$ cat config.mk
export PLATFORM = ihp-sg13g2
export DESIGN_NAME = modbus_uart_rx
export DESIGN_NICKNAME = d
export VERILOG_FILES = /design/src/rtl/modbus_uart_rx.sv
export SDC_FILE = /design/constraint.sdc
export NUM_CORES = 1
export LEC_CHECK = 0
export ABC_AREA = 1
export CAP_MARGIN = 10
export CORE_UTILIZATION = 45
export CTS_BUF_LIST = sg13g2_buf_16
export DETAILED_ROUTE_END_ITERATION = 7
export DONT_BUFFER_PORTS = 1
export SLEW_MARGIN = 25
export SYNTH_ARGS = -nofsm -noshare
export SYNTH_HDL_FRONTEND = slang
export SYNTH_SLANG_ARGS = --single-unit
$ cat constraint.sdc
create_clock -name clk -period 1.32 [get_ports clk]
set_input_delay 0.132 -clock clk [delete_from_list [all_inputs] [get_ports clk]]
set_output_delay 0.132 -clock clk [all_outputs]
set_load 0.05 [all_outputs]
$ cat src/rtl/modbus_uart_rx.sv
// Modbus RTU UART receiver: 8E1 framing, single holding register, t3.5 silence detect.
// Define MODBUS_UART_RX_GLITCH_FILTER_EN to add a 3-sample majority filter after the synchronizer.
module modbus_uart_rx #(
    parameter int CLKS_PER_BIT = 434,
    parameter int SILENCE_BITS = 39
) (
    input  logic       clk,
    input  logic       rst,
    input  logic       rxd,
    input  logic       receiveReq,
    output logic [8:0] dataOut,
    output logic       dataReceived,
    output logic       parityError,
    output logic       overflow,
    output logic       silence
);

    localparam int BAUD_W  = $clog2(CLKS_PER_BIT);
    localparam int SIL_MAX = SILENCE_BITS * CLKS_PER_BIT;
    localparam int SIL_W   = $clog2(SIL_MAX + 1);

    localparam logic [BAUD_W-1:0] HALF_END = BAUD_W'(CLKS_PER_BIT / 2 - 1);
    localparam logic [BAUD_W-1:0] BIT_END  = BAUD_W'(CLKS_PER_BIT - 1);
    localparam logic [SIL_W-1:0]  SIL_TOP  = SIL_W'(SIL_MAX);

    typedef enum logic [2:0] {IDLE, START, DATA, PARITY, STOP} state_t;

    logic              sync_p0;
    logic              sync_p1;
    logic              rxs;
    logic              rxs_prev;
    logic              fall;
    state_t            state;
    state_t            state_nxt;
    logic [BAUD_W-1:0] baud_cnt;
    logic [BAUD_W-1:0] baud_nxt;
    logic [2:0]        bit_cnt;
    logic [2:0]        bit_nxt;
    logic              shift_en;
    logic              par_en;
    logic              deliver_nxt;
    logic              deliver;
    logic [7:0]        shift_reg;
    logic              par_bit;
    logic [SIL_W-1:0]  sil_cnt;

    // Input synchronizer; reset to the idle level so reset never fakes a start edge
    always_ff @(posedge clk) begin
        if (rst) begin
            sync_p0 <= 1'b1;
            sync_p1 <= 1'b1;
        end else begin
            sync_p0 <= rxd;
            sync_p1 <= sync_p0;
        end
    end

`ifdef MODBUS_UART_RX_GLITCH_FILTER_EN
    logic [2:0] filt_p2;

    // Majority of three consecutive samples rejects single-cycle glitches
    always_ff @(posedge clk) begin
        if (rst) begin
            filt_p2 <= 3'b111;
        end else begin
            filt_p2 <= {filt_p2[1:0], sync_p1};
        end
    end

    assign rxs = (filt_p2[0] & filt_p2[1]) | (filt_p2[0] & filt_p2[2]) | (filt_p2[1] & filt_p2[2]);
`else
    assign rxs = sync_p1;
`endif

    always_ff @(posedge clk) begin
        if (rst) begin
            rxs_prev <= 1'b1;
        end else begin
            rxs_prev <= rxs;
        end
    end

    assign fall = rxs_prev & ~rxs;

    always_ff @(posedge clk) begin
        if (rst) begin
            state    <= IDLE;
            baud_cnt <= '0;
            bit_cnt  <= '0;
            deliver  <= 1'b0;
        end else begin
            state    <= state_nxt;
            baud_cnt <= baud_nxt;
            bit_cnt  <= bit_nxt;
            deliver  <= deliver_nxt;
        end
    end

    always_comb begin
        state_nxt   = state;
        baud_nxt    = baud_cnt + 1'b1;
        bit_nxt     = bit_cnt;
        shift_en    = 1'b0;
        par_en      = 1'b0;
        deliver_nxt = 1'b0;
        case (state)
            IDLE: begin
                baud_nxt = '0;
                bit_nxt  = '0;
                if (fall) state_nxt = START;
            end
            START: begin
                // Mid-start-bit recheck; a line back high is a false start
                if (baud_cnt == HALF_END) begin
                    baud_nxt  = '0;
                    state_nxt = rxs ? IDLE : DATA;
                end
            end
            DATA: begin
                if (baud_cnt == BIT_END) begin
                    baud_nxt = '0;
                    shift_en = 1'b1;
                    bit_nxt  = bit_cnt + 3'd1;
                    if (bit_cnt == 3'd7) state_nxt = PARITY;
                end
            end
            PARITY: begin
                if (baud_cnt == BIT_END) begin
                    baud_nxt  = '0;
                    par_en    = 1'b1;
                    state_nxt = STOP;
                end
            end
            STOP: begin
                if (baud_cnt == BIT_END) begin
                    baud_nxt    = '0;
                    deliver_nxt = rxs;
                    state_nxt   = IDLE;
                end
            end
            default: state_nxt = IDLE;
        endcase
    end

    always_ff @(posedge clk) begin
        if (shift_en) shift_reg <= {rxs, shift_reg[7:1]};
        if (par_en)   par_bit   <= rxs;
    end

    // Holding register: a delivery into an occupied, unacknowledged register is dropped
    always_ff @(posedge clk) begin
        if (rst) begin
            dataOut      <= '0;
            dataReceived <= 1'b0;
            parityError  <= 1'b0;
            overflow     <= 1'b0;
        end else if (deliver && (!dataReceived || receiveReq)) begin
            dataOut      <= {par_bit, shift_reg};
            parityError  <= ^{par_bit, shift_reg};
            dataReceived <= 1'b1;
            overflow     <= 1'b0;
        end else if (deliver) begin
            overflow     <= 1'b1;
        end else if (receiveReq && dataReceived) begin
            dataReceived <= 1'b0;
            parityError  <= 1'b0;
            overflow     <= 1'b0;
        end
    end

    // Silence counter holds during a break (rxs low in IDLE) and is zero throughout a frame
    always_ff @(posedge clk) begin
        if (rst) begin
            sil_cnt <= '0;
        end else if (state != IDLE || fall) begin
            sil_cnt <= '0;
        end else if (rxs && sil_cnt != SIL_TOP) begin
            sil_cnt <= sil_cnt + 1'b1;
        end
    end

    assign silence = (sil_cnt == SIL_TOP);

endmodule

==> reports/qor.yml, run 1 <==
status: "complete, no violations"
grt_pass1_wl_mm: 10.52
die_w_um: 137.9
final_util: 0.5706
worst_pin_slew_ns: 0.2520
top_regs: "sil_cnt x15, baud_cnt x9, dataOut x9"
min-delay-path-class: "in -> reg"
yosysTopAreaCell: "dfrbpq_1"
criticalPathCategory: "reg -> reg"
num_io_pins: 17
fmax_mhz: 809.0
synth.cell_area_um2: 4768
antenna_found_initial: 0
synth_cell_types: 27
first_iter_violations: 86
cts_tree: "done"
port_buffers: 0
clockBufferDepth: 2
cp.arrival_ns: 1.27
drc: 0
regArea_um2: 2694
power_density_nw_per_um2: 754.9
synth_area_per_cell_um2: 15.69
cp_max_fo: 4
die-area_um2: 19030
track_usage: 0.04855
gr-total-overflow: 0
synth_ff_type: "dfrbpq_1"
cpPeakStageDelay_ns: 0.21
finalSetupViolCount: 0
slew_viol_final: 0
maxSlewHeadroom: 0.8995
firstDrtPassIters: 4
cts.sinks: 55
min_period_ns: 1.236
grt_setup_unrepaired: "true"
crit_chain: "nand2_2 > nor2_2 > nand3_1 > nor2b_2 > nand4_1 > nor3_2 > buf_1 > nor2_1 > nor3_1"
endpoint_kind: "register"
dieHeight_um: 137.9
drv_fanout: 0
area_delta_synth_final_pct: 20.24
multi_input_area_um2: 1764
power_leakage_nw: 294.0
worst_ir_drop_vdd_v: 0.01577
synth_warnings: 1
fillerInstances: 553
rows: 26
nNetsFinal: 394
htreeDepth: 3
cp-start-kind: "register"
drive_gt1_frac: 0.08226
synth_common_cells: "dfrbpq_1 (55), inv_1 (44), nor2_1 (43)"
synth_top_area_share: 0.5651
ys_top_cells_by_area: "dfrbpq_1 (57%), nor2_1 (6.5%), o21ai_1 (5.1%)"
metal2_length_mm: 3.470
wl_per_cell_um: 16.41
cts_buffers: 9
largest_reg_flops: 15
grt_start_max_net_pins: 9
grt_pass1_vias: 1872
wirelength_mm: 6.383
crit_required_ns: 1.36
clock-root-buffer: "buf_16"
via_per_inst: 5.051
num_vias: 1965
yosysSeqAreaShare: 0.5651
p_total_mw: 4.328
core_region_area_um2: 10050
dpl.hpwl_mm: 4.898
synthCells: 304
maxCapViolations: 0
wl_metal4_um: 94
num_tap_cells: 0
diodes: 0
crit_slowest_cell: "dfrbpq_1"
yosysMostFrequentCell: "dfrbpq_1"
clk_pin_slew_ns: 0.02
top_register: "sil_cnt"
hold_viol: 0
synth-seq-cells: 55
clk_latency_ns: 0.17
ant_nets: 0
gp_congestion: 0.4706
start_util: 0.4745
wl_metal3_mm: 2.817
post-route-period-util: 0.9364
skew_ns: 0.008217
layout make-up:
type | instances | area share
Tie cell | 55 | 0.06962
Inverter | 48 | 0.04715
Clock inverter | 1 | 0.0009494
Sequential cell | 55 | 0.4699
Clock buffer | 9 | 0.07120
Timing Repair Buffer | 26 | 0.03354
Multi-Input combinational cell | 195 | 0.3076
cell families (layout without fill, tap and decap cells):
| logic type | count (synthesis) | count (layout) | share of synthesized area |
|---|---|---|---|
| and+or+nand+nor | 133 | 133 | 0.2397 |
| other | 1 | 55 | 0.001522 |
| buffers and inverters | 53 | 84 | 0.06469 |
| AOI/OAI and AO/OA | 54 | 54 | 0.1046 |
| xor gates and xnor gates | 8 | 8 | 0.02435 |
| DFF | 55 | 55 | 0.5651 |
worst max-delay path, delay by kind of cell (launching register included):
family                 cells  cell delay, ns
DFF                        1            0.21
and+or+nand+nor            8            0.79
buffers and inverters      1            0.12
where the power goes:
part / internal (mW) / switching (mW)
Sequential: 2.36 / 0.0445
Combinational: 0.157 / 0.322
Clock: 0.992 / 0.453
Total: 3.51 / 0.820
routing by layer:
layer	vias to the layer above	part of all wire	GRT usage
Metal5	-	0	0
Metal2	806	0.54	0.1226
Metal3	20	0.44	0.07719
Metal4	0	0.015	0
Metal1	1139	-	-
cells in the final DEF, fill, tap and decap left out, types with 3 or more instances in the layout:
| cell type | netlist | layout |
|---|---|---|
| nor3_1 | 21 | 21 |
| nand3_1 | 6 | 6 |
| nand2_1 | 32 | 32 |
| nand4_1 | 3 | 3 |
| buf_1 | 3 | 24 |
| nor3_2 | 3 | 3 |
| nand2b_1 | 6 | 6 |
| dfrbpq_1 | 55 | 55 |
| inv_1 | 44 | 44 |
| o21ai_1 | 27 | 27 |
| a21oi_1 | 25 | 24 |
| nor2_2 | 5 | 5 |
| nor4_1 | 4 | 4 |
| buf_16 | 0 | 9 |
| nand2_2 | 3 | 3 |
| tiehi | 1 | 55 |
| inv_2 | 4 | 5 |
| xnor2_1 | 7 | 7 |
| nor2_1 | 43 | 43 |
worst paths after layout:
path,cells after the start,slack [ns],end,start
setup / recovery,9,0.08,sil_cnt[11],sil_cnt[0]
hold reg to reg,1,0.26,rxs,sync_p0
hold / removal,1,0.02,dataReceived,rst
setup reg to reg,9,0.08,sil_cnt[11],sil_cnt[0]
metrics by stage:
stage	hold slack (ns)	setup slack, ns	instances	area [um2]	setup TNS (ns)
final	0.02435	0.08393	389	5734	0
after CTS	0.005466	0.03243	381	5665	0
after global routing	0.01089	-0.01981	389	5734	-0.05041
after floorplan	0.1847	0.1784	358	5160	0
after detailed placement	0.1912	0.05286	371	5251	0
after global placement	0.1883	0.08785	371	5251	0
what timing repair did:
| item | in CTS | in global routing |
|---|---|---|
| hold buffers | 0 | 0 |
| resized for setup | 0 | 4 |
| endpoints found under the setup margin | 0 | 15 |
| setup buffers | 0 | 8 |
Note: power is estimated with default switching activity, not from simulation.
==> inputs of run 2 (changes only) <==
--- a/config.mk
+++ b/config.mk
@@ -11,7 +11,7 @@
 export CTS_BUF_LIST = sg13g2_buf_16
 export DETAILED_ROUTE_END_ITERATION = 7
 export DONT_BUFFER_PORTS = 1
-export SLEW_MARGIN = 25
+export SLEW_MARGIN = 20
 export SYNTH_ARGS = -nofsm -noshare
 export SYNTH_HDL_FRONTEND = slang
 export SYNTH_SLANG_ARGS = --single-unit
==> constraint.sdc (replaced) <==
create_clock -name clk -period 1.6 [get_ports clk]
set_input_delay 0.16 -clock clk [delete_from_list [all_inputs] [get_ports clk]]
set_output_delay 0.16 -clock clk [all_outputs]
set_load 0.05 [all_outputs]
==> run 2 against run 1 <==
  * Global-route usage rose by 0.10 points
  * Register-to-register slack improved by 0.22 ns
  * Worst hold slack improved by 0.025 ns
  * Clock-buffer cell count unchanged
  * Utilization shrank 1.2 points
  * Via count is 0.46% lower
  * Largest power group unchanged
  * Cell area decreased by 2.1%
  * Worst setup slack better by 0.22 ns
  * Sequential power is 17% lower
==> reports/qor.yml, run 2 (synthesized netlist as in run 1, its figures left out) <==
crit_required_ns: 1.64  # +0.28 ns
hold_viol: 0  # unchanged
cp.arrival_ns: 1.33  # +0.06 ns
fmax_mhz: 774.2  # -4.3%
antenna_found_initial: 0  # unchanged
num_vias: 1956  # -0.46%
whs_endpoint: "parityError"
fin_area_um2: 5614  # -2.1%
ant_nets: 0  # unchanged
firstDrtPassIters: 4  # unchanged
cp_max_fo: 5  # +1
grt_pass1_vias: 1933  # +3.3%
timing.rr.end: "sil_cnt[12]"
criticalPathCategory: "reg -> reg"
via_per_inst: 5.230  # +3.5%
top_layer: "Metal5"
cts_buffers: 9  # unchanged
p_clk_frac: 0.336  # +0.002
metal2_length_mm: 3.496  # +0.75%
cts.sinks: 55  # unchanged
holdBufCountCts: 0  # unchanged
cts_setup_buffers: 0  # unchanged
area_delta_synth_final_pct: 17.73
core_region_area_um2: 10050  # unchanged
cp-start-kind: "register"
rrSetupSlack_ns: 0.31  # +0.22 ns
worstHoldStart: "rst"
combPwrFrac: 0.103  # -0.008
holdPathStages: 1  # unchanged
post-route-period-util: 0.8073  # -0.1292
power_leakage_nw: 297.1  # +1.0%
wirelength_mm: 6.434  # +0.80%
fin_tns_setup_ns: 0  # unchanged
num_io_pins: 17  # unchanged
drive_gt1_frac: 0.07487  # -0.007396
cts_tree: "done"
worstRegToRegCells: 10  # +1
maxSlewHeadroom: 0.9026  # +0.003095
die-area_um2: 19030  # unchanged
mostFrequentLayoutCells: "dfrbpq_1 (55), tiehi (55), inv_1 (45)"
p_total_mw: 3.547  # -18%
cts_resized: 0  # unchanged
port_buffers: 0  # unchanged
seqPwrFrac: 0.560  # +0.005
gr-total-overflow: 0  # unchanged
nNetsFinal: 379  # -3.8%
start_util: 0.4745  # unchanged
status: "complete, no violations"
gp_congestion: 0.4731  # +0.53%
clk_latency_ns: 0.16  # about the same
clk_pin_slew_ns: 0.02  # about the same
htreeDepth: 3  # unchanged
track_usage: 0.04960  # +0.001046
first_iter_violations: 81  # -5.8%
dpl.hpwl_mm: 5.045  # +3.0%
wl_metal3_mm: 2.816  # about the same
diodes: 0  # unchanged
p_sw_frac: 0.1882  # -0.001134
num_tap_cells: 0  # unchanged
wl_metal4_um: 114  # +21%
min_period_ns: 1.292  # +0.05555 ns
skew_ns: 0.004086  # -0.004130 ns
power_density_nw_per_um2: 631.9  # -16%
grt_pass1_wl_mm: 10.79  # +2.5%
largest_reg_flops: 15  # unchanged
endpoint_kind: "register"
p_int_mw: 2.879  # -18%
drv_fanout: 0  # unchanged
drc: 0  # unchanged
dieHeight_um: 137.9  # unchanged
die_w_um: 137.9  # unchanged
slew_viol_final: 0  # unchanged
worst_pin_slew_ns: 0.2443  # -0.007761 ns
wl_per_cell_um: 17.20  # +4.8%
clock-root-buffer: "buf_16"
grt_setup_unrepaired: "false"
top_register: "sil_cnt"
r2r_start: "sil_cnt[0]"
rows: 26  # unchanged
place_area_um2: 5200  # -0.97%
top_regs: "sil_cnt x15, baud_cnt x9, dataOut x9"
grt_start_max_net_pins: 9  # unchanged
netSwitchingPower_mw: 0.6677  # -19%
worst_ir_drop_vdd_v: 0.005846  # -63%
maxCapViolations: 0  # unchanged
clockBufferDepth: 2  # unchanged
finalSetupViolCount: 0  # unchanged
min-delay-path-class: "in -> reg"
## run 2: cell types whose count changed in the layout (fill, tap and decap cells not counted), sizes merged
| cell | before | now |
|---|---|---|
| buf | 35 | 20 |
## run 2: cell type report
class                           count  area (um2)
Clock inverter                      1       5.443
Multi-Input combinational cell    195        1758
Clock buffer                        9       408.2
Sequential cell                    55        2694
Tie cell                           55       399.2
Timing Repair Buffer               11       79.83
Fill cell                         572        4434
Inverter                           48       268.5
## run 2: critical path, cell delays in order, from the launching register on
cell and delay, ns:
dfrbpq_1 0.21, nand2_2 0.07, nor2_2 0.05, nand3_1 0.11
nor2b_2 0.08, nand4_1 0.20, nor3_2 0.20, nand2_2 0.09
inv_1 0.06, nor2_1 0.05, nor3_2 0.06
## run 2: layer usage
layer / vias up / track usage
Metal2: 820 / 0.1209
Metal4: 2 / 0
Metal5: - / 0
Metal3: 26 / 0.08212
Metal1: 1108 / -
## run 2: worst max path at each step
stage / startpoint / end / slack, ns / cells past startpoint
after floorplan: sil_cnt[0] / sil_cnt[13] / 0.46 / 10
after global placement: sil_cnt[0] / sil_cnt[12] / 0.33 / 10
after detailed placement: sil_cnt[0] / sil_cnt[12] / 0.29 / 10
after CTS: sil_cnt[0] / sil_cnt[14] / 0.30 / 9
after global routing: sil_cnt[0] / sil_cnt[12] / 0.13 / 10
final: sil_cnt[0] / sil_cnt[12] / 0.31 / 10
## run 2: power by group through the flow
| stage | combinational, mW | clock [mW] | sequential (mW) |
|---|---|---|---|
| after floorplan | 0.280 | 0 | 1.99 |
| after global placement | 0.358 | 0 | 2.00 |
| after detailed placement | 0.364 | 0 | 2.00 |
| after CTS | 0.366 | 1.22 | 1.99 |
| after global routing | 0.426 | 1.26 | 1.99 |
| final | 0.366 | 1.19 | 1.99 |
## run 2: through the flow
step | instances | util | setup slack (ns) | hold WS [ns]
4_1_cts | 374 | 0.5587 | 0.2996 | 0.03885
3_3_place_gp | 364 | 0.5175 | 0.3251 | 0.2163
3_5_place_dp | 364 | 0.5175 | 0.2910 | 0.2168
6_report | 374 | 0.5587 | 0.3084 | 0.04974
5_1_grt | 374 | 0.5587 | 0.1337 | 0.03869
2_1_floorplan | 358 | - | 0.4584 | 0.2127
==> inputs of run 3 (changes only) <==
==> constraint.sdc (replaced) <==
create_clock -name clk -period 1.23 [get_ports clk]
set_input_delay 0.123 -clock clk [delete_from_list [all_inputs] [get_ports clk]]
set_output_delay 0.123 -clock clk [all_outputs]
set_load 0.05 [all_outputs]
==> run 3 against run 2 <==
  * Worst hold slack better by 0.0077 ns
  * Sequential power is 29% higher
  * Clock-buffer cell count stayed put
  * First-iteration DRC count is 30% higher
  * Utilization is 2.8 points higher
  * Register-to-register slack worse by 0.29 ns
  * Flip-flop and latch count stayed put
  * Worst setup slack worse by 0.29 ns
  * Power is 32% higher
  * Largest cell class unchanged
  * Highest routed layer is now Metal4
==> reports/qor.yml, run 3 (synthesized netlist as in run 1, its figures left out) <==
power_density_nw_per_um2: 792.7  # +25%
power_leakage_nw: 283.5  # -4.6%
criticalPathCategory: "reg -> reg"
via_per_inst: 5.164  # -1.3%
endpoint_kind: "register"
top_register: "sil_cnt"
maxSlewHeadroom: 0.8995  # -0.003112
drive_gt1_frac: 0.1360  # +0.06115
grt_pass1_vias: 2007  # +3.8%
start_util: 0.4745  # unchanged
dieHeight_um: 137.9  # unchanged
drc: 0  # unchanged
cp-start-kind: "register"
skew_ns: 0.006434  # +0.002348 ns
fmax_mhz: 824.9  # +6.5%
gp_congestion: 0.4717  # -0.30%
cts_buffers: 9  # unchanged
fillerInstances: 552  # -3.5%
cts.sinks: 55  # unchanged
status: "complete, no violations"
crit_path_frequent_cell: "nand3_1"
num_vias: 2050  # +4.8%
port_buffers: 0  # unchanged
crit_slowest_cell: "dfrbpq_2"
gr-total-overflow: 0  # unchanged
maxCapViolations: 0  # unchanged
final_util: 0.5870  # +0.02835
crit_required_ns: 1.27  # -0.37 ns
grt_setup_unrepaired: "true"
min-delay-path-class: "in -> reg"
wirelength_mm: 6.858  # +6.6%
fin_hold_ws_ns: 0.05748  # +0.007740 ns
clock-root-buffer: "buf_16"
first_iter_violations: 105  # +30%
ant_nets: 0  # unchanged
crit_chain: "nand2_2 > nor2_2 > nand3_1 > nor2b_2 > nand4_1 > nor3_2 > nand3_1 > nand2_1 > a21oi_1"
num_io_pins: 17  # unchanged
final_common_cell: "tiehi"
finalSetupViolCount: 0  # unchanged
area_delta_synth_final_pct: 23.71
wl_per_cell_um: 17.27  # +0.41%
grt_start_max_net_pins: 9  # unchanged
num_tap_cells: 0  # unchanged
clk_latency_ns: 0.16  # about the same
mostFrequentLayoutCells: "tiehi (55), dfrbpq_1 (47), nor2_1 (41)"
rows: 26  # unchanged
post-route-period-util: 0.9856  # +0.1784
core_region_area_um2: 10050  # unchanged
grt_pass1_wl_mm: 11.25  # +4.3%
cp_max_fo: 5  # unchanged
nNetsFinal: 402  # +6.1%
dpl.hpwl_mm: 5.142  # +1.9%
die_w_um: 137.9  # unchanged
clockBufferDepth: 2  # unchanged
slew_viol_final: 0  # unchanged
die-area_um2: 19030  # unchanged
track_usage: 0.05091  # +0.001308
hold_viol: 0  # unchanged
clk_pin_slew_ns: 0.02  # about the same
diodes: 0  # unchanged
min_period_ns: 1.212  # -0.07929 ns
top_regs: "sil_cnt x15, baud_cnt x9, dataOut x9"
htreeDepth: 3  # unchanged
firstDrtPassIters: 4  # unchanged
cpPeakStageDelay_ns: 0.19  # -0.02 ns
numPlacedInstances: 376  # +3.3%
final_cell_count_no_fill: 397  # +6.1%
antenna_found_initial: 0  # unchanged
worst_pin_slew_ns: 0.2521  # +0.007804 ns
cp.arrival_ns: 1.25  # -0.08 ns
cts_tree: "done"
worst_ir_drop_vdd_v: 0.006211  # +6.2%
largest_reg_flops: 15  # unchanged
drv_fanout: 0  # unchanged
## run 3: cell count changes in the layout (fill, tap and decap cells not counted), moves of 3 or more
cell / delta
inv_1: -5
dfrbpq_1: -8
buf_1: +17
dfrbpq_2: +8
buf_2: +3
inv_2: +5
## run 3: metal layers
layer | wire, um | global-route usage | share of wire | vias up
Metal2 | 3814 | 0.1303 | 0.56 | 862
Metal3 | 2890 | 0.07956 | 0.42 | 33
Metal5 | 0 | 0 | 0 | -
Metal4 | 153 | 0 | 0.022 | 0
Metal1 | - | - | - | 1155
## run 3: what timing repair did
item                                    CTS  global route
pin swaps                                 3             8
endpoints found under the setup margin    3            19
gates resized for setup                   1            24
hold buffers                              1             1
setup buffers                             3             6
hold endpoints to repair                  2             3
## run 3: layout make-up
cell class                      instances  area, um2  area share
Clock inverter                          1      5.443   0.0009228
Inverter                               48      277.6     0.04706
Multi-Input combinational cell        195       1813      0.3073
Tie cell                               55      399.2     0.06767
Timing Repair Buffer                   34      286.7     0.04860
Sequential cell                        55       2709      0.4592
Clock buffer                            9      408.2     0.06921
## run 3: through the flow
step / setup WS [ns] / instance area [um2] / power [mW] / setup TNS (ns)
floorplan: 0.08843 / 5160 / 2.955 / 0
global placement: 0.03975 / 5289 / 3.088 / 0
detailed placement: -0.01213 / 5289 / 3.095 / -0.03080
CTS: 0.001180 / 5743 / 4.663 / 0
global route: -0.07104 / 5899 / 4.843 / -0.3433
finish: 0.01767 / 5899 / 4.676 / 0
## run 3: path summary, 6_finish.rpt
kind / cells past startpoint / start / to / slack, ns
max: 9 / sil_cnt[1] / sil_cnt[14] / 0.02
min: 1 / rxd / sync_p0 / 0.06
max reg2reg: 9 / sil_cnt[1] / sil_cnt[14] / 0.02
min reg2reg: 1 / sync_p0 / rxs / 0.27
## run 3: worst max-delay path, delay by kind of cell, from the launching register on
kind / cells / cell delay [ns]
flip-flops: 1 / 0.19
AND/OR/NAND/NOR: 8 / 0.85
AO/OA/AOI/OAI: 1 / 0.06
## run 3: power by group
part / switching [mW] / internal [mW]
clock network: 0.478 / 1.06
logic: 0.377 / 0.185
registers: 0.0327 / 2.54
